The PDK used here is ASAP7 with modified .lib files: the timing, capacitance and power values were changed, while the .lef, .gds and wire RC files are unchanged. All results below are for the modified .lib, and differ from what the original PDK gives.

$ cat src/rtl/input_conditioner.sv
// Conditions raw buttons and switches: 2-flop sync, per-input debounce,
// single-button press lock with hold-to-repeat, switch change strobe.
`ifndef BTN_SZ
`define BTN_SZ 4
`endif
`ifndef SW_SZ
`define SW_SZ 4
`endif

module input_conditioner #(
   parameter int BTN_W        = `BTN_SZ,
   parameter int SW_W         = `SW_SZ,
   parameter int DB_CYCLES    = 2_000_000,
   parameter int REPEAT_DELAY = 50_000_000,
   parameter int REPEAT_RATE  = 20_000_000,
   parameter int CNT_W        = 28
) (
   input  logic             clk_i,
   input  logic             rst_i,
   input  logic [BTN_W-1:0] btn_i,
   input  logic [SW_W-1:0]  sw_i,
   output logic [BTN_W-1:0] btn_level_o,
   output logic [BTN_W-1:0] btn_pulse_o,
   output logic [SW_W-1:0]  sw_o,
   output logic             sw_chg_o
);

   localparam logic [CNT_W-1:0] DB_TERM    = CNT_W'(DB_CYCLES - 1);
   localparam logic [CNT_W-1:0] DELAY_TERM = CNT_W'((REPEAT_DELAY > 0) ? REPEAT_DELAY - 1 : 0);
   localparam logic [CNT_W-1:0] RATE_TERM  = CNT_W'(REPEAT_RATE - 1);
   localparam logic [CNT_W-1:0] CNT_ONE    = CNT_W'(1);
   localparam bit               REPEAT_EN  = (REPEAT_DELAY > 0);

   logic [BTN_W-1:0]            btn_s1_q, btn_s2_q;
   logic [SW_W-1:0]             sw_s1_q, sw_s2_q;
   logic [BTN_W-1:0][CNT_W-1:0] btn_cnt_q, btn_cnt_d;
   logic [BTN_W-1:0]            btn_lvl_q, btn_lvl_d;
   logic [BTN_W-1:0]            pulse_q, pulse_d;
   logic [BTN_W-1:0]            active_q, active_d;
   logic [CNT_W-1:0]            rep_cnt_q, rep_cnt_d;
   logic                        rep_phase_q, rep_phase_d;
   logic                        rep_sup_q, rep_sup_d;
   logic [SW_W-1:0]             sw_q, sw_d;
   logic [CNT_W-1:0]            sw_cnt_q, sw_cnt_d;
   logic                        sw_chg_q, sw_chg_d;

   logic [BTN_W-1:0]            btn_rise;
   logic [BTN_W-1:0]            press_sel;
   logic                        sel_found;
   logic                        active_held;
   logic [CNT_W-1:0]            rep_term;

   // Per-bit debounce: the counter only runs while s2 disagrees with the stable level.
   always_comb begin
      btn_lvl_d = btn_lvl_q;
      btn_cnt_d = '0;
      for (int i = 0; i < BTN_W; i++) begin
         if (btn_s2_q[i] != btn_lvl_q[i]) begin
            if (btn_cnt_q[i] == DB_TERM) begin
               btn_lvl_d[i] = btn_s2_q[i];
            end else begin
               btn_cnt_d[i] = btn_cnt_q[i] + CNT_ONE;
            end
         end
      end
   end

   always_comb begin
      sw_d     = sw_q;
      sw_cnt_d = '0;
      sw_chg_d = 1'b0;
      if (sw_s2_q != sw_q) begin
         if (sw_cnt_q == DB_TERM) begin
            sw_d     = sw_s2_q;
            sw_chg_d = 1'b1;
         end else begin
            sw_cnt_d = sw_cnt_q + CNT_ONE;
         end
      end
   end

   assign btn_rise = btn_lvl_d & ~btn_lvl_q;

   always_comb begin
      press_sel = '0;
      sel_found = 1'b0;
      for (int i = 0; i < BTN_W; i++) begin
         if (btn_rise[i] && !sel_found) begin
            press_sel[i] = 1'b1;
            sel_found    = 1'b1;
         end
      end
   end

   // The lock is held while the active button's next level is still high;
   // a falling level frees the lock in that same cycle.
   assign active_held = |(active_q & btn_lvl_d);
   assign rep_term    = rep_phase_q ? RATE_TERM : DELAY_TERM;

   always_comb begin
      active_d    = '0;
      pulse_d     = '0;
      rep_cnt_d   = '0;
      rep_phase_d = 1'b0;
      rep_sup_d   = 1'b0;
      if (active_held) begin
         active_d    = active_q;
         rep_phase_d = rep_phase_q;
         rep_sup_d   = rep_sup_q | sw_chg_d;
         if (REPEAT_EN && !rep_sup_d && rep_cnt_q == rep_term) begin
            pulse_d     = active_q;
            rep_cnt_d   = '0;
            rep_phase_d = 1'b1;
         end else if (rep_cnt_q < rep_term) begin
            rep_cnt_d = rep_cnt_q + CNT_ONE;
         end else begin
            rep_cnt_d = rep_cnt_q;
         end
      end else if (sel_found) begin
         active_d  = press_sel;
         pulse_d   = press_sel;
         rep_sup_d = sw_chg_d;
      end
   end

   always_ff @(posedge clk_i) begin
      if (rst_i) begin
         btn_s1_q    <= '0;
         btn_s2_q    <= '0;
         sw_s1_q     <= '0;
         sw_s2_q     <= '0;
         btn_cnt_q   <= '0;
         btn_lvl_q   <= '0;
         pulse_q     <= '0;
         active_q    <= '0;
         rep_cnt_q   <= '0;
         rep_phase_q <= 1'b0;
         rep_sup_q   <= 1'b0;
         sw_q        <= '0;
         sw_cnt_q    <= '0;
         sw_chg_q    <= 1'b0;
      end else begin
         btn_s1_q    <= btn_i;
         btn_s2_q    <= btn_s1_q;
         sw_s1_q     <= sw_i;
         sw_s2_q     <= sw_s1_q;
         btn_cnt_q   <= btn_cnt_d;
         btn_lvl_q   <= btn_lvl_d;
         pulse_q     <= pulse_d;
         active_q    <= active_d;
         rep_cnt_q   <= rep_cnt_d;
         rep_phase_q <= rep_phase_d;
         rep_sup_q   <= rep_sup_d;
         sw_q        <= sw_d;
         sw_cnt_q    <= sw_cnt_d;
         sw_chg_q    <= sw_chg_d;
      end
   end

   assign btn_level_o = btn_lvl_q;
   assign btn_pulse_o = pulse_q;
   assign sw_o        = sw_q;
   assign sw_chg_o    = sw_chg_q;

endmodule

$ cat config.mk
export PLATFORM = asap7
export DESIGN_NAME = input_conditioner
export DESIGN_NICKNAME = d
export VERILOG_FILES = /design/src/rtl/input_conditioner.sv
export SDC_FILE = /design/constraint.sdc
export NUM_CORES = 1
export LEC_CHECK = 0
export ABC_AREA = 1
export BC_NLDM_LIB_FILES = /design/modified/asap7sc7p5t_AO_RVT_FF_nldm_211120.lib /design/modified/asap7sc7p5t_INVBUF_RVT_FF_nldm_220122.lib /design/modified/asap7sc7p5t_OA_RVT_FF_nldm_211120.lib /design/modified/asap7sc7p5t_SIMPLE_RVT_FF_nldm_211120.lib /design/modified/asap7sc7p5t_SEQ_RVT_FF_nldm_220123.lib
export CORE_UTILIZATION = 40
export CORNER = BC
export CTS_BUF_LIST = BUFx8_ASAP7_75t_R
export DETAILED_ROUTE_END_ITERATION = 12
export DONT_BUFFER_PORTS = 1
export GPL_ROUTABILITY_DRIVEN = 0
export GPL_TIMING_DRIVEN = 0
export PLACE_DENSITY = 0.57
export SYNTH_ARGS = -nofsm -noshare
export SYNTH_HDL_FRONTEND = slang
export SYNTH_SLANG_ARGS = --single-unit
$ cat constraint.sdc
# times in ps, capacitances in fF
create_clock -name clk_i -period 555 [get_ports clk_i]
set_input_delay 55.5 -clock clk_i [delete_from_list [all_inputs] [get_ports clk_i]]
set_output_delay 55.5 -clock clk_i [all_outputs]
set_load 5 [all_outputs]
$ cat asap7_excerpts/config.mk
# From asap7/config.mk (excerpt)
# A value set with ?= is a default, which the design's own settings replace.
export DONT_USE_CELLS          = *x1p*_ASAP7* *xp*_ASAP7*
export DONT_USE_CELLS          += SDF* ICG*
export PLACE_DENSITY ?= 0.60
export MIN_ROUTING_LAYER       ?= M2
export MIN_CLK_ROUTING_LAYER   ?= M4
export MAX_ROUTING_LAYER       ?= M7
$ cat asap7_excerpts/tech.lef
# From asap7/lef/asap7_tech_1x_201209.lef (excerpt)
LAYER M2
  TYPE ROUTING ;
  DIRECTION HORIZONTAL ;
  WIDTH 0.018 ;
  PITCH 0.045 0.036 ;
END M2
LAYER M3
  TYPE ROUTING ;
  DIRECTION VERTICAL ;
  PITCH 0.036 ;
  WIDTH 0.018 ;
END M3
LAYER M4
  TYPE ROUTING ;
  DIRECTION HORIZONTAL ;
  PITCH 0.048 ;
  WIDTH 0.024 ;
END M4
LAYER M5
  TYPE ROUTING ;
  DIRECTION VERTICAL ;
  PITCH 0.048 ;
  WIDTH 0.024 ;
END M5
LAYER M6
  TYPE ROUTING ;
  DIRECTION HORIZONTAL ;
  PITCH 0.064 ;
  WIDTH 0.032 ;
END M6
LAYER M7
  TYPE ROUTING ;
  DIRECTION VERTICAL ;
  PITCH 0.064 ;
  WIDTH 0.032 ;
  TYPE ROUTING ;
  DIRECTION VERTICAL ;
END M7
# From asap7/lef/asap7sc7p5t_28_R_1x_220121a.lef (excerpt)
SITE asap7sc7p5t
  CLASS CORE ;
  SIZE 0.054 BY 0.270 ;
END asap7sc7p5t
$ cat asap7_excerpts/setRC.tcl
# From asap7/setRC.tcl (excerpt)
# kohm/um and fF/um, for estimates until the routed wires are extracted.
set_layer_rc -layer M2 -resistance 4.62311E-02 -capacitance 1.84542E-01
set_layer_rc -layer M3 -resistance 3.63251E-02 -capacitance 1.53955E-01
set_layer_rc -layer M4 -resistance 2.03083E-02 -capacitance 1.89434E-01
set_layer_rc -layer M5 -resistance 1.93005E-02 -capacitance 1.71593E-01
set_layer_rc -layer M6 -resistance 1.18619E-02 -capacitance 1.76146E-01
set_layer_rc -layer M7 -resistance 1.25311E-02 -capacitance 1.47030E-01
set_wire_rc -signal -resistance 3.23151E-02 -capacitance 1.73323E-01
set_wire_rc -clock -resistance 5.13971E-02 -capacitance 1.44549E-01
$ cat asap7_excerpts/modified/cells.lib
/* modified .lib: these are not the original PDK's values */
/* An excerpt, not the whole library; the values are the modified ones that the flow read. It holds,
   for a selection of cell families, the type with the most instances after synthesis (run 1). It
   also covers part of the worst setup path after synthesis (run 1). Delay tables are given for some
   arcs of that path, cut to the rows and columns near its slews and loads. The other tables are
   samples, cut to their first index points. Units and nominal conditions, the same in each file,
   are given once. Other cells, attributes and tables are omitted. */
/* /design/modified/asap7sc7p5t_AO_RVT_FF_nldm_211120.lib (modified) */
library (asap7sc7p5t_AO_RVT_FF_nldm_211120) {
  delay_model : table_lookup;
  capacitive_load_unit (1,ff);
  leakage_power_unit : "1pW";
  time_unit : "1ps";
  voltage_unit : "1V";
  nom_voltage : 0.77;
  lu_table_template (delay_template_7x7_x1) {
    variable_1 : input_net_transition;
    variable_2 : total_output_net_capacitance;
  }
  cell (AOI21x1_ASAP7_75t_R) {
    area : 0.11664;
    leakage_power () {
      value : 149.466;
    }
    pin (Y) {
      direction : output;
      function : "(!A1 * !B) + (!A2 * !B)";
      timing () {
        related_pin : "A2";
        timing_sense : negative_unate;
        timing_type : combinational;
        cell_rise (delay_template_7x7_x1) {
          index_1 ("10, 20");
          index_2 ("0.72, 1.44, 2.88");
          values ( \
            "10.9693, 13.3285, 17.951", \
            "13.2306, 15.9564, 20.9536" \
          );
        }
      }
    }
    pin (A1) {
      direction : input;
      capacitance : 1.33897;
    }
    pin (A2) {
      direction : input;
      capacitance : 1.17695;
    }
    pin (B) {
      direction : input;
      capacitance : 1.34095;
    }
  }
}
/* /design/modified/asap7sc7p5t_INVBUF_RVT_FF_nldm_220122.lib (modified) */
library (asap7sc7p5t_INVBUF_RVT_FF_nldm_211120) {
  lu_table_template (delay_template_7x7_x1) {
    variable_1 : input_net_transition;
    variable_2 : total_output_net_capacitance;
  }
  cell (BUFx12f_ASAP7_75t_R) {
    area : 0.26244;
    pin (Y) {
      direction : output;
      function : "A";
      timing () {
        related_pin : "A";
        timing_sense : positive_unate;
        timing_type : combinational;
        cell_fall (delay_template_7x7_x1) {
          index_1 ("5, 10, 20, 40");
          index_2 ("11.52, 23.04, 46.08");
          values ( \
            "17.2186, 20.8036, 27.2172", \
            "19.1917, 22.8038, 29.1755", \
            "22.9105, 26.544, 32.933", \
            "28.3838, 32.1377, 38.638" \
          );
        }
      }
    }
    pin (A) {
      direction : input;
      capacitance : 2.70582;
    }
  }
  cell (BUFx2_ASAP7_75t_R) {
    area : 0.0729;
    leakage_power () {
      value : 172.218;
    }
    pin (Y) {
      direction : output;
      function : "A";
    }
    pin (A) {
      direction : input;
      capacitance : 0.600124;
    }
  }
  cell (INVx1_ASAP7_75t_R) {
    area : 0.04374;
    leakage_power () {
      value : 51.5336;
    }
    pin (Y) {
      direction : output;
      function : "!A";
    }
    pin (A) {
      direction : input;
      capacitance : 0.512787;
    }
  }
  cell (INVx4_ASAP7_75t_R) {
    area : 0.08748;
    pin (Y) {
      direction : output;
      function : "!A";
      timing () {
        related_pin : "A";
        timing_sense : negative_unate;
        timing_type : combinational;
        cell_fall (delay_template_7x7_x1) {
          index_1 ("10, 20, 40");
          index_2 ("5.76, 11.52, 23.04, 46.08");
          values ( \
            "7.04756, 10.1614, 16.2737, 28.3677", \
            "8.94994, 12.8519, 19.1047, 31.1218", \
            "11.451, 16.6583, 24.4923, 36.9504" \
          );
        }
      }
    }
    pin (A) {
      direction : input;
      capacitance : 1.94498;
    }
  }
}
/* /design/modified/asap7sc7p5t_OA_RVT_FF_nldm_211120.lib (modified) */
library (asap7sc7p5t_OA_RVT_FF_nldm_211120) {
  lu_table_template (delay_template_7x7_x1) {
    variable_1 : input_net_transition;
    variable_2 : total_output_net_capacitance;
  }
  cell (OA21x2_ASAP7_75t_R) {
    area : 0.10206;
    leakage_power () {
      value : 197.716;
    }
    pin (Y) {
      direction : output;
      function : "(A1 * B) + (A2 * B)";
      timing () {
        related_pin : "A1";
        timing_sense : positive_unate;
        timing_type : combinational;
        cell_rise (delay_template_7x7_x1) {
          index_1 ("5, 10, 20");
          index_2 ("1.44, 2.88, 5.76");
          values ( \
            "24.3014, 28.2333, 34.9683", \
            "26.5721, 30.5049, 37.2347", \
            "30.9257, 34.818, 41.5341" \
          );
        }
      }
    }
    pin (A1) {
      direction : input;
      capacitance : 0.649275;
    }
    pin (A2) {
      direction : input;
      capacitance : 0.680915;
    }
    pin (B) {
      direction : input;
      capacitance : 0.668137;
    }
  }
}
/* /design/modified/asap7sc7p5t_SIMPLE_RVT_FF_nldm_211120.lib (modified) */
library (asap7sc7p5t_SIMPLE_RVT_FF_nldm_250407) {
  lu_table_template (delay_template_7x7) {
    variable_1 : input_net_transition;
    variable_2 : total_output_net_capacitance;
  }
  power_lut_template (power_template_7x7) {
    variable_1 : input_transition_time;
    variable_2 : total_output_net_capacitance;
  }
  cell (AND3x1_ASAP7_75t_R) {
    area : 0.08748;
    cell_leakage_power : 94.789;
    leakage_power () {
      value : 94.789;
    }
    pin (Y) {
      direction : output;
      function : "(A * B * C)";
      timing () {
        related_pin : "A";
        timing_sense : positive_unate;
        timing_type : combinational;
        cell_rise (delay_template_7x7) {
          index_1 ("5, 10, 20");
          index_2 ("0.72, 1.44, 2.88");
          values ( \
            "17.3172, 20.1316, 24.9375", \
            "18.6977, 21.4965, 26.295", \
            "21.4343, 24.2478, 29.0614" \
          );
        }
      }
    }
    pin (A) {
      direction : input;
      capacitance : 0.56839;
    }
    pin (B) {
      direction : input;
      capacitance : 0.532829;
    }
    pin (C) {
      direction : input;
      capacitance : 0.561513;
    }
  }
  cell (MAJx2_ASAP7_75t_R) {
    area : 0.13122;
    cell_leakage_power : 270.061;
    leakage_power () {
      value : 270.061;
    }
    pin (Y) {
      direction : output;
      function : "(A * B) + (A * C) + (B * C)";
      timing () {
        related_pin : "A";
        timing_sense : positive_unate;
        timing_type : combinational;
        cell_rise (delay_template_7x7) {
          index_1 ("5, 10, 20");
          index_2 ("1.44, 2.88");
          values ( \
            "15.9085, 18.3698", \
            "17.2911, 19.7486", \
            "20.0262, 22.4763" \
          );
        }
      }
    }
    pin (A) {
      direction : input;
      capacitance : 0.66669;
    }
    pin (B) {
      direction : input;
      capacitance : 1.26321;
    }
    pin (C) {
      direction : input;
      capacitance : 1.08783;
    }
  }
  cell (NAND2x1_ASAP7_75t_R) {
    area : 0.08748;
    cell_leakage_power : 104.423;
    leakage_power () {
      value : 104.423;
    }
    pin (Y) {
      direction : output;
      function : "(!A) + (!B)";
      timing () {
        related_pin : "A";
        timing_sense : negative_unate;
        timing_type : combinational;
        cell_rise (delay_template_7x7) {
          index_1 ("10, 20");
          index_2 ("0.72, 1.44, 2.88");
          values ( \
            "12.6819, 15.4011, 20.6912", \
            "16.5973, 19.8327, 25.3314" \
          );
        }
      }
      internal_power () {
        related_pin : "B";
        rise_power (power_template_7x7) {
          index_1 ("5, 10, 20");
          index_2 ("0.72, 1.44, 2.88");
          values ( \
            "0.165755, 0.181224, 0.195377", \
            "0.151178, 0.164599, 0.180209", \
            "0.146025, 0.154054, 0.164825" \
          );
        }
      }
    }
    pin (A) {
      direction : input;
      capacitance : 0.949502;
    }
    pin (B) {
      direction : input;
      capacitance : 0.950884;
    }
  }
  cell (NOR2x1_ASAP7_75t_R) {
    area : 0.08748;
    cell_leakage_power : 126.15;
    leakage_power () {
      value : 126.15;
    }
    pin (Y) {
      direction : output;
      function : "(!A * !B)";
      timing () {
        related_pin : "A";
        timing_sense : negative_unate;
        timing_type : combinational;
        cell_fall (delay_template_7x7) {
          index_1 ("10, 20, 40");
          index_2 ("0.72, 1.44, 2.88, 5.76");
          values ( \
            "9.2373, 11.2015, 14.9773, 22.3696", \
            "11.7377, 14.2276, 18.4035, 25.8412", \
            "15.1091, 18.3858, 23.8128, 32.6646" \
          );
        }
      }
      internal_power () {
        related_pin : "B";
        rise_power (power_template_7x7) {
          index_1 ("5, 10");
          index_2 ("0.72, 1.44, 2.88");
          values ( \
            "0.606088, 0.620095, 0.63136", \
            "0.590515, 0.602131, 0.617439" \
          );
        }
      }
    }
    pin (A) {
      direction : input;
      capacitance : 1.00228;
    }
    pin (B) {
      direction : input;
      capacitance : 1.01585;
    }
  }
  cell (NOR2x2_ASAP7_75t_R) {
    area : 0.1458;
    pin (Y) {
      direction : output;
      function : "(!A * !B)";
      timing () {
        related_pin : "A";
        timing_sense : negative_unate;
        timing_type : combinational;
        cell_rise (delay_template_7x7) {
          index_1 ("5, 10, 20");
          index_2 ("1.44, 2.88, 5.76");
          values ( \
            "7.44437, 9.54611, 13.65", \
            "8.75433, 10.9292, 15.058", \
            "10.4459, 13.0474, 17.6296" \
          );
        }
      }
    }
    pin (A) {
      direction : input;
      capacitance : 1.93965;
    }
    pin (B) {
      direction : input;
      capacitance : 2.04845;
    }
  }
  cell (OR4x1_ASAP7_75t_R) {
    area : 0.10206;
    cell_leakage_power : 94.2403;
    leakage_power () {
      value : 94.2403;
    }
    pin (Y) {
      direction : output;
      function : "(A) + (B) + (C) + (D)";
      timing () {
        related_pin : "A";
        timing_sense : positive_unate;
        timing_type : combinational;
        cell_rise (delay_template_7x7) {
          index_1 ("5, 10, 20");
          index_2 ("0.72, 1.44, 2.88");
          values ( \
            "10.5726, 12.7555, 16.8495", \
            "12.0832, 14.2688, 18.3747", \
            "14.1655, 16.3947, 20.5356" \
          );
        }
      }
    }
    pin (A) {
      direction : input;
      capacitance : 0.716054;
    }
    pin (B) {
      direction : input;
      capacitance : 0.668873;
    }
    pin (C) {
      direction : input;
      capacitance : 0.667444;
    }
    pin (D) {
      direction : input;
      capacitance : 0.687183;
    }
  }
  cell (XOR2x2_ASAP7_75t_R) {
    area : 0.16038;
    cell_leakage_power : 219.231;
    leakage_power () {
      value : 219.231;
    }
    pin (Y) {
      direction : output;
      function : "(A * !B) + (!A * B)";
      timing () {
        related_pin : "A";
        timing_sense : non_unate;
        timing_type : combinational;
        cell_rise (delay_template_7x7) {
          index_1 ("5, 10, 20");
          index_2 ("1.44, 2.88, 5.76");
          values ( \
            "27.461, 30.5343, 35.7661", \
            "29.2053, 32.2836, 37.5143", \
            "32.239, 35.3198, 40.5538" \
          );
        }
      }
    }
    pin (A) {
      direction : input;
      capacitance : 0.846452;
    }
    pin (B) {
      direction : input;
      capacitance : 0.919479;
    }
  }
}
/* /design/modified/asap7sc7p5t_SEQ_RVT_FF_nldm_220123.lib (modified) */
library (asap7sc7p5t_SEQ_RVT_FF_nldm_220123) {
  lu_table_template (delay_template_7x7) {
    variable_1 : input_net_transition;
    variable_2 : total_output_net_capacitance;
  }
  power_lut_template (passive_power_template_7x1) {
    variable_1 : input_transition_time;
  }
  cell (DFFHQNx1_ASAP7_75t_R) {
    area : 0.2916;
    leakage_power () {
      value : 308.931;
    }
    pin (QN) {
      direction : output;
      function : "IQN";
      timing () {
        related_pin : "CLK";
        timing_sense : non_unate;
        timing_type : rising_edge;
        cell_fall (delay_template_7x7) {
          index_1 ("5, 10, 20");
          index_2 ("2.88, 5.76, 11.52, 23.04");
          values ( \
            "59.023, 71.6042, 92.5884, 131.294", \
            "61.1949, 73.7747, 94.738, 133.467", \
            "65.043, 77.6269, 98.6332, 137.321" \
          );
        }
      }
    }
    pin (CLK) {
      direction : input;
      capacitance : 0.53245;
      internal_power () {
        when : "(!D * !QN)";
        fall_power (passive_power_template_7x1) {
          index_1 ("5, 10, 20");
          values ( \
            "0.47446, 0.47063, 0.467221" \
          );
        }
      }
    }
    pin (D) {
      direction : input;
      capacitance : 0.633777;
    }
    ff (IQN,IQNN) {
      clocked_on : "CLK";
      next_state : "!D";
    }
  }
}
(results with the modified .lib)
==> Use of the excerpt's cells after synthesis (run 1) <==
{ "synth_cells_by_type": {"columns": ["lib_cell", "count", "total_area_um2"], "rows": [
  ["NOR2x1", 342, 29.918],
  ["INVx1", 218, 9.535],
  ["DFFHQNx1", 203, 59.195],
  ["NAND2x1", 133, 11.635],
  ["AND3x1", 132, 11.547],
  ["OA21x2", 45, 4.593],
  ["XOR2x2", 39, 6.255],
  ["AOI21x1", 32, 3.732],
  ["NOR2x2", 25, 3.645],
  ["BUFx2", 15, 1.094],
  ["OR4x1", 10, 1.021],
  ["BUFx12f", 4, 1.050],
  ["MAJx2", 1, 0.131],
  ["INVx4", 1, 0.087],
  ["types not in the excerpt (22)", 195, 22.016],
  ["all cells", 1395, 165.454]
]} }

==> Slew, load and delay along the worst setup path after synthesis (run 1) <==
No wires, ideal clock.
{ "synth_path_start": {"kind": "register to register", "launch_clock_arrival_ps": 0.0} }
{ "synth_path_arcs": {"columns": ["lib_cell", "pins", "edge_in_out", "in_slew_ps", "fanout", "load_cap_fF", "arc_delay_ps", "t_out_ps"], "rows": [
  ["DFFHQNx1", "CLK -> QN", "rise -> fall", 0.0, 5, 6.30, 71.4, 71.4],
  ["NAND2x2", "B -> Y", "fall -> rise", 57.8, 1, 1.88, 22.8, 94.2],
  ["NOR2x2", "A -> Y", "rise -> fall", 25.6, 3, 2.83, 15.2, 109.5],
  ["NAND2x1", "A -> Y", "fall -> rise", 16.8, 1, 0.97, 16.4, 125.9],
  ["NOR2x1", "A -> Y", "rise -> fall", 17.9, 1, 1.18, 12.7, 138.6],
  ["AOI21x1", "A2 -> Y", "fall -> rise", 13.9, 1, 0.97, 12.7, 151.3],
  ["NOR2x1", "A -> Y", "rise -> fall", 23.6, 2, 2.03, 16.8, 168.1],
  ["NOR2x1", "B -> Y", "fall -> rise", 19.3, 1, 0.97, 10.8, 178.9],
  ["NOR2x1", "A -> Y", "rise -> fall", 14.0, 3, 2.38, 15.0, 193.9],
  ["AOI21x1", "A1 -> Y", "fall -> rise", 18.8, 8, 8.25, 37.2, 231.0],
  ["INVx2", "A -> Y", "rise -> fall", 66.2, 1, 2.04, 10.9, 241.9],
  ["NOR2x2", "B -> Y", "fall -> rise", 14.9, 1, 1.94, 10.0, 252.0],
  ["INVx4", "A -> Y", "rise -> fall", 17.0, 10, 13.42, 13.1, 265.1],
  ["BUFx12f", "A -> Y", "fall -> fall", 18.1, 10, 19.61, 24.7, 289.8],
  ["NOR2x2", "A -> Y", "fall -> rise", 16.7, 1, 0.63, 8.5, 298.3]
]} }
{ "synth_path_end": {"arrival_time_ps": 298.3, "required_ps": 533.1, "setup_slack_ps": 234.8} }

(results with the modified .lib)
==> out/summary.txt, run 1 <==
outcome: complete, no violations
CP arrival: 412 ps
Synth cell types: 36
post-synthesis sequential area ratio: 35.8%
routed wire length: 2630 um
pin count of the biggest net entering global routing: 13
final setup violation count: 0
wl on M2: 1190 um
share of cells above drive strength 1: 19.7%
post-cts sizing count: 0
Pre-antenna DRT Iters: 4
r2r setup slk: 211 ps
Hold EP: sw_s1_q[2]
Least-Margin Pin Slew: 81.8 ps
crit path capture type: register
reg2reg end: rep_cnt_q[16]
first-pass GRT wire length: 4400 um
Mean Syn Cell Area: 0.119 sq um
worst hold start: sw_i[2]
DRC viols: 0
Pwr per Cell Area: 4440 nW/um^2
port bufs: 0
Largest register FFs: 112
worst-skew pair later-pin latency: 79 ps
cell area after synthesis: 165 sq um
Static Leak: 203 nW
routed len/inst: 1.63 um
Multi-input gate area: 93.0 sq um
HP Class: input port to register
Total Neg Setup Slack: 0 ps
register area: 59.2 sq um
M3 WL post-DR: 1250 um
# IOs: 23
Crit Path Class: register to register
most common cell after layout, fill and taps aside: NOR2x1
FFs w/ async S/R, synth: 0%
antenna-violating nets left: 0
Rel. slew slack: 74.4%
clock buffer depth: 3
clock-pin slew on the worst setup and hold paths: 15 ps
Syn-to-layout area delta: 7.34%
via count: 10100
Antenna Cells: 0
Pins Over Slew Limit: 0
global-route congestion overflow total: 0
commonest cells after routing, fill and taps aside: NOR2x1 (342), INVx1 (222), DFFHQNx1 (203)
Total GRT Usage: 6.44%
peak supply drop: 0.00188 V
fin crit period: 344 ps
First DRT Iteration DRCs: 155
Startpoint Class: register
Die ar.: 499 sq um
Filler Cell Count: 2108
Fin Hold WS: 15.4 ps
fin area: 178 sq um
top_reg_cell synth: DFFHQNx1
R2R depth: 14
Die Width: 22.3 um
number of clock sinks: 203
Mapped Cells: 1395
CTS tree: done
Area after DPL: 170 sq um
worst slack, placed: 207 ps
Synth Register Bits: 203
fin nets: 1457
cts bufs inserted: 26
Largest regs: btn_cnt_q: 112 flops, rep_cnt_q: 28 flops, sw_cnt_q: 28 flops
hold-critical path depth: 4
final hold vios: 0
Largest Register: btn_cnt_q
post-DR vias/cell: 6.26
Max Clock Skew: 4.92 ps
Synth Warn #: 1
RSZ-0062 raised after global routing: false
Initial Util: 40.2%
Achievable Freq: 2910 MHz
M4 wire length: 120 um
CP Max Fanout: 10
Rows: 75
clk root buf: BUFx8
Placeable Area: 411 sq um
WP data required: 623 ps
vias in the first global route: 9737
Final Util: 43.2%
Worst R2R Start: btn_cnt_q[12]
Detailed Place HPWL: 1950 um
Post-Syn Nets: 1405
worst setup margin: 211 ps
# H-tree levels: 1
Die H: 22.3 um
maxcap violations: 0
period utilization: 61.9%
## power by group
part	switching, mW	internal [mW]	total, mW
Sequential	0.00215	0.360	0.362
Combinational	0.0133	0.00968	0.0231
Clock	0.212	0.192	0.404
## timing repair
item,CTS,global route
hold buffers,23,1
endpoints found under the hold margin,8,1
setup buffers,0,0
## metal layers
metal  share of wire (%)  track usage [%]
M2                    45             15.6
M3                    48             12.9
M4                   4.6             1.52
M5                   2.5             1.32
M6                 0.076                0
M7                     0                0
## worst max-delay path by stage
stage | from | to | slack [ps] | cells past startpoint
detailed placement | btn_cnt_q[12] | rep_cnt_q[16] | 207 | 14
floorplan | btn_cnt_q[12] | rep_cnt_q[16] | 235 | 14
global route | btn_cnt_q[12] | rep_cnt_q[19] | 195 | 14
CTS | btn_cnt_q[12] | rep_cnt_q[16] | 210 | 14
finish | btn_cnt_q[12] | rep_cnt_q[16] | 211 | 14
global placement | btn_cnt_q[12] | rep_cnt_q[16] | 207 | 14
## cell families after synthesis
logic type               count (synthesis)  share of synthesized area, %
adder cells (fa/ha/maj)                  1                        0.0793
AND/OR/NAND/NOR                        774                          44.1
AO/OA/AOI/OAI                          110                          7.23
XOR/XNOR                                50                          4.86
flip-flops                             203                          35.8
buffers and inverters                  257                          7.99
## cell usage after synthesis (5+ instances only)
cell type,number,share of area [%]
AO21x1,20,1.1
OR4x1,10,0.62
INVx2,14,0.49
NAND2x1,133,7.0
NOR2x2,25,2.2
AOI21x1,32,2.3
DFFHQNx1,203,36
OA21x2,45,2.8
INVx1,218,5.8
NAND2x2,7,0.62
XOR2x2,39,3.8
AOI211x1,5,0.53
NOR3x1,26,2.5
AND5x1,9,0.63
NAND3x1,8,0.78
BUFx2,15,0.66
AND2x2,51,2.7
NOR2x1,342,18
AND4x1,21,1.3
XNOR2x2,10,0.97
OAI21x1,6,0.42
AND3x1,132,7.0
## stage by stage
step	total power, mW	cells
CTS	0.800	1613
global placement	0.394	1545
floorplan	0.391	1395
detailed placement	0.394	1545
global route	0.818	1614
finish	0.789	1614
## cell type report
class | count | area share, %
Multi-Input combinational cell | 935 | 52.4
Timing Repair Buffer | 24 | 0.985
Sequential cell | 203 | 33.3
Clock inverter | 18 | 0.731
Buffer | 23 | 1.50
Inverter | 234 | 5.94
Clock buffer | 27 | 2.66
Tap cell | 150 | 2.46
## critical path: stages (launching register included)
cell and delay, ps:
DFFHQNx1 78, NAND2x2 24, NOR2x2 16, NAND2x1 17
NOR2x1 15, AOI21x1 14, NOR2x1 19, NOR2x1 12
NOR2x1 16, AOI21x1 41, INVx2 12, NOR2x2 11
INVx4 14, BUFx12f 25, NOR2x2 10
(Power assumes the default switching activity.)
==> run 2: changes to the inputs <==
--- a/config.mk
+++ b/config.mk
@@ -14,7 +14,7 @@
 export DONT_BUFFER_PORTS = 1
 export GPL_ROUTABILITY_DRIVEN = 0
 export GPL_TIMING_DRIVEN = 0
-export PLACE_DENSITY = 0.57
+export PLACE_DENSITY = 0.59
 export SYNTH_ARGS = -nofsm -noshare
 export SYNTH_HDL_FRONTEND = slang
 export SYNTH_SLANG_ARGS = --single-unit
==> constraint.sdc (replaced) <==
# times in ps, capacitances in fF
create_clock -name clk_i -period 305 [get_ports clk_i]
set_input_delay 30.5 -clock clk_i [delete_from_list [all_inputs] [get_ports clk_i]]
set_output_delay 30.5 -clock clk_i [all_outputs]
set_load 5 [all_outputs]
(results with the modified .lib)
==> run 2 against run 1 <==
  * Non-clock buffer count up 75
  * Maximum frequency rose by 14%
  * First-iteration DRC count is 10% lower
  * Count of clock-buffer cells in the layout shrank 2
  * Die area unchanged
  * Cell count increased by 4.6%
  * Critical endpoint is now rep_cnt_q[10]
  * Largest power group unchanged
==> out/summary.txt, run 2 (synthesized netlist as in run 1, its figures left out) <==
global-route congestion overflow total: 0
Tot Pwr: 1.40 mW
Rows: 75
Die H: 22.3 um
cts bufs inserted: 25
Die ar.: 499 sq um
WP data required: 373 ps
DRC viols: 0
pin count of the biggest net entering global routing: 12
HP Class: input port to register
Static Leak: 228 nW
Antenna Cells: 0
Crit Path Class: register to register
clock-pin slew on the worst setup and hold paths: 15 ps
antenna-violating nets left: 0
period utilization: 98.8%
number of clock sinks: 203
Die Width: 22.3 um
# H-tree levels: 1
Largest Register: btn_cnt_q
port bufs: 0
Placeable Area: 411 sq um
CP arrival: 370 ps
fin crit period: 301 ps
worst-skew pair later-pin latency: 79 ps
# IOs: 23
Pwr per Cell Area: 7510 nW/um^2
final cell count without fillers: 1688
fin nets: 1532
Detailed Place HPWL: 1940 um
Top delay family on crit path: simple AND/OR/NAND/NOR gates
Total Neg Setup Slack: 0 ps
max incr delay on CP: 56 ps
Least-Margin Pin Slew: 107 ps
Reg power frac: 47.1%
Largest regs: btn_cnt_q: 112 flops, rep_cnt_q: 28 flops, sw_cnt_q: 28 flops
Total GRT Usage: 6.62%
Startpoint Class: register
most common cell after layout, fill and taps aside: NOR2x1
Fin Hold WS: 6.13 ps
final setup violation count: 0
peak supply drop: 0.00321 V
maxcap violations: 0
NetSw: 0.400 mW
routed wire length: 2720 um
Pre-antenna DRT Iters: 3
via count: 10400
first-pass GRT wire length: 4520 um
Syn-to-layout area delta: 12.3%
post-DR vias/cell: 6.17
Max Clock Skew: 4.90 ps
cells along the critical path: BUFx6f > NOR2x2 > AO21x2 > INVx2 > NOR3x1 > NAND2x2 > NOR2x1 > NAND2x2 > INVx2 > NOR2x2 > NAND2x2 > BUFx6f > NOR2x1 > NOR2x1 > NOR2x2
Rel. slew slack: 66.5%
Worst Path Buf+Inv: 4
outcome: complete, no violations
placed cell count: 1545
clock buffer depth: 3
share of cells above drive strength 1: 25.6%
final hold vios: 0
RSZ-0062 raised after global routing: true
vias in the first global route: 10100
internal power: 0.996 mW
clk root buf: BUFx8
switching share of power: 28.7%
commonest cells after routing, fill and taps aside: NOR2x1 (331), INVx1 (223), DFFHQNx1 (197)
routed len/inst: 1.61 um
Pins Over Slew Limit: 0
Initial Util: 40.2%
CP max stage cell: DFFHQNx1
First DRT Iteration DRCs: 139
Gate power share: 3.2%
CP Max Fanout: 10
Largest register FFs: 112
crit path capture type: register
Achievable Freq: 3320 MHz
CTS tree: done
clock power share: 49.6%
## run 2: cell count changes in the layout (fill, tap and decap cells not counted), moves of 3 or more
cell,change
AND3x1,-4
AND3x2,+4
BUFx2,+6
BUFx3,+61
BUFx6f,+5
DFFHQNx1,-6
DFFHQNx2,+6
NAND2x1,-8
NAND2x2,+8
NOR2x1,-11
NOR2x2,+11
NOR3x1,-3
NOR3x2,+3
## run 2: power by group through the flow
stage	sequential, mW	clock [mW]	combinational, mW
after floorplan	0.680	0	0.0308
after global placement	0.680	0	0.0363
after detailed placement	0.680	0	0.0364
after CTS	0.658	0.712	0.0452
after global routing	0.658	0.746	0.0476
final	0.658	0.693	0.0450
## run 2: worst reg2reg max path, stage delays in order (launching register included)
cell,delay [ps]
DFFHQNx1,56
BUFx6f,25
NOR2x2,10
AO21x2,27
INVx2,6
NOR3x1,11
NAND2x2,21
NOR2x1,15
NAND2x2,18
INVx2,7
NOR2x2,9
NAND2x2,20
BUFx6f,30
NOR2x1,13
NOR2x1,14
NOR2x2,9
## run 2: layout make-up
class / instances / area, sq um
fillers: 2137 / 225
multi-input cells: 935 / 94.8
flip-flops and latches: 203 / 59.3
inverters: 234 / 10.6
repair buffers: 100 / 8.81
clock buffers: 25 / 4.37
well taps: 150 / 4.37
plain buffers: 22 / 2.61
clock inverters: 18 / 0.948
repair inverters: 1 / 0.0583
## run 2: per-stage QoR
step                      instance area (sq um)  worst slack (ps)  util (%)
after floorplan                             166             -5.97         -
after global placement                      170             -34.3      41.4
after detailed placement                    170             -36.0      41.4
after CTS                                   181             0.121      44.0
after global routing                        186             -8.69      45.2
final                                       186              3.55      45.2
## run 2: worst paths after layout
check,from,end,slack [ps],depth (start not counted)
worst max-delay path,rep_phase_q,rep_cnt_q[10],4,15
worst min-delay path,btn_i[2],btn_s1_q[2],6,5
worst max register to register,rep_phase_q,rep_cnt_q[10],4,15
worst min register to register,sw_s1_q[3],sw_s2_q[3],43,1
## run 2: timing repair
action                                  CTS  global route
endpoints found under the setup margin   47            52
pin swaps                                 6            28
hold buffers                             32             0
endpoints found under the hold margin     8             0
setup buffers                            27            38
gates cloned                              0             4
gates resized for setup                  14            29
## run 2: metal layers
| metal | GRT usage, % | wire [um] | up-vias |
|---|---|---|---|
| M7 | 0 | 0 | - |
| M6 | 0 | 0 | 0 |
| M5 | 1.43 | 79 | 0 |
| M4 | 1.52 | 111 | 51 |
| M3 | 13.3 | 1290 | 228 |
| M2 | 16.0 | 1230 | 5553 |
| M1 | - | - | 4578 |
==> run 3: changes to the inputs <==
--- a/config.mk
+++ b/config.mk
@@ -7,11 +7,11 @@
 export LEC_CHECK = 0
 export ABC_AREA = 1
 export BC_NLDM_LIB_FILES = /design/modified/asap7sc7p5t_AO_RVT_FF_nldm_211120.lib /design/modified/asap7sc7p5t_INVBUF_RVT_FF_nldm_220122.lib /design/modified/asap7sc7p5t_OA_RVT_FF_nldm_211120.lib /design/modified/asap7sc7p5t_SIMPLE_RVT_FF_nldm_211120.lib /design/modified/asap7sc7p5t_SEQ_RVT_FF_nldm_220123.lib
+export BUFFER_PORTS_ARGS = -buffer_cell BUFx2_ASAP7_75t_R
 export CORE_UTILIZATION = 40
 export CORNER = BC
 export CTS_BUF_LIST = BUFx8_ASAP7_75t_R
 export DETAILED_ROUTE_END_ITERATION = 12
-export DONT_BUFFER_PORTS = 1
 export GPL_ROUTABILITY_DRIVEN = 0
 export GPL_TIMING_DRIVEN = 0
 export PLACE_DENSITY = 0.59
(results with the modified .lib)
==> run 3 against run 2 <==
  * Routed wire length up 0.15%
  * Non-clock buffer count is 14 lower
  * Utilization shrank 0.36 points
  * Hold slack gained 0.94 ps
  * Maximum frequency decreased by 1.7%
  * Critical path depth stayed put
  * Highest routed layer unchanged
  * The run now ends with setup timing unresolved
  * Final area decreased by 0.80%
  * Combinational power down 0.9%
  * First-iteration DRC count decreased by 17%
  * Cell count decreased by 0.95%
==> out/summary.txt, run 3 (synthesized netlist as in run 1, its figures left out) <==
outcome: finished, violations left
failing checks: setup timing
Die Width: 22.3 um
Largest regs: btn_cnt_q: 112 flops, rep_cnt_q: 28 flops, sw_cnt_q: 28 flops
Multi-input gate area: 95.1 sq um
Die H: 22.3 um
Detailed Place HPWL: 1980 um
Antenna Cells: 0
Syn-to-layout area delta: 11.4%
most frequent CP cell: NOR2x1
Placeable Area: 411 sq um
reg2reg end: rep_cnt_q[4]
Worst R2R Start: rep_phase_q
fin crit period: 307 ps
period utilization: 101%
Worst setup endpoint: rep_cnt_q[4]
Tot Pwr: 1.39 mW
# IOs: 23
First DRT Iteration DRCs: 116
clock-pin slew on the worst setup and hold paths: 14 ps
worst-skew pair later-pin latency: 79 ps
port bufs: 21
DRC viols: 0
routed len/inst: 1.63 um
crit path capture type: register
r2r setup slk: -2 ps
CP max stage cell: DFFHQNx1
Filler Cell Count: 2171
final hold vios: 0
Largest register FFs: 112
HP Class: input port to register
routed wire length: 2720 um
Total GRT Usage: 6.61%
worst setup margin: -1.70 ps
cts bufs inserted: 24
CP Max Fanout: 8
via count: 10500
peak supply drop: 0.00347 V
Pre-antenna DRT Iters: 3
CP Launch Point: rep_phase_q
RSZ-0062 raised after global routing: true
CTS tree: done
Total Neg Setup Slack: -3.89 ps
R2R depth: 15
Rows: 75
number of clock sinks: 203
antenna-violating nets left: 0
Largest Register: btn_cnt_q
max incr delay on CP: 56 ps
Rel. slew slack: 67.2%
# H-tree levels: 1
share of cells above drive strength 1: 25.4%
Die ar.: 499 sq um
vias in the first global route: 10200
clk root buf: BUFx8
Initial Util: 40.2%
Pwr per Cell Area: 7540 nW/um^2
CP arrival: 373 ps
WP data required: 372 ps
Achievable Freq: 3260 MHz
most common cell after layout, fill and taps aside: NOR2x1
post-DR vias/cell: 6.26
commonest cells after routing, fill and taps aside: NOR2x1 (323), INVx1 (221), DFFHQNx1 (195)
first-pass GRT wire length: 4530 um
Pins Over Slew Limit: 0
Max Clock Skew: 5.15 ps
pin count of the biggest net entering global routing: 17
clock buffer depth: 3
hold-critical path depth: 6
cells along the critical path: BUFx6f > NOR2x2 > AO21x2 > INVx2 > NOR3x1 > NAND2x2 > NOR2x1 > NAND2x2 > INVx2 > NOR2x2 > NAND2x2 > BUFx3 > NOR2x1 > NOR2x1 > NOR2x1
Final Util: 44.8%
maxcap violations: 0
register area: 59.3 sq um
Startpoint Class: register
Static Leak: 222 nW
Crit Path Class: register to register
fin nets: 1517
global-route congestion overflow total: 0
Least-Margin Pin Slew: 105 ps
final setup violation count: 5
==> run 3: cell types whose count changed in the layout (fill, tap and decap cells not counted), moves of 2 or more <==
cell / change
NOR2x2: +9
DFFHQNx2: +2
BUFx6f: -2
NOR2x1: -8
INVx1: -2
BUFx2: +12
BUFx3: -23
DFFHQNx1: -2
==> run 3: final cells by class <==
| type | instances | area share (%) |
|---|---|---|
| buffer | 21 | 1.39 |
| clock buffer | 25 | 2.37 |
| clock inverter | 16 | 0.474 |
| inverter | 234 | 5.79 |
| multi-input combinational | 936 | 51.6 |
| sequential | 203 | 32.2 |
| tap | 150 | 2.37 |
| timing repair buffer | 87 | 3.88 |
==> run 3: what timing repair did <==
item                                    in CTS  in global routing
cloned                                       1                  4
hold endpoints to repair                     8                  0
endpoints found under the setup margin      44                 57
pin swaps                                    8                 24
hold buffers                                24                  0
gates resized for setup                     14                 38
setup buffers                               18                 20
==> run 3: power by group <==
| part | internal, mW | switching, mW | total [mW] |
|---|---|---|---|
| sequential | 0.654 | 0.00371 | 0.658 |
| combinational | 0.0194 | 0.0250 | 0.0446 |
| clock | 0.321 | 0.367 | 0.688 |
==> run 3: critical path, delay by kind of cell (launching register included) <==
kind | cells | cell delay (ps)
and+or+nand+nor | 10 | 134
buffers and inverters | 4 | 71
DFF | 1 | 56
AOI/OAI and AO/OA | 1 | 26
==> run 3: routing by layer <==
layer	wire, um	global-route usage [%]
M2	1230	16.3
M3	1290	13.2
M4	129	1.27
M5	67	1.30
M6	0	0
M7	0	0
==> run 3: through the flow <==
stage	setup slack (ps)	hold slack, ps	instance area (sq um)	std cells
final	-1.70	7.07	184	1672
after global routing	-13.7	3.66	184	1672
after CTS	-3.86	2.88	181	1649
after detailed placement	-37.3	45.0	172	1566
after global placement	-36.3	44.9	172	1566
after floorplan	-5.97	29.9	166	1395
==> run 3: worst min-delay path by stage <==
stage,start,end,slack (ps)
after global routing,sw_i[1],sw_s1_q[1],4
final,rst_i,rep_cnt_q[25],7
after detailed placement,btn_s1_q[0],btn_s2_q[0],45
after CTS,rst_i,active_q[3],3
after global placement,sw_s1_q[1],sw_s2_q[1],45
after floorplan,btn_i[0],btn_s1_q[0],30
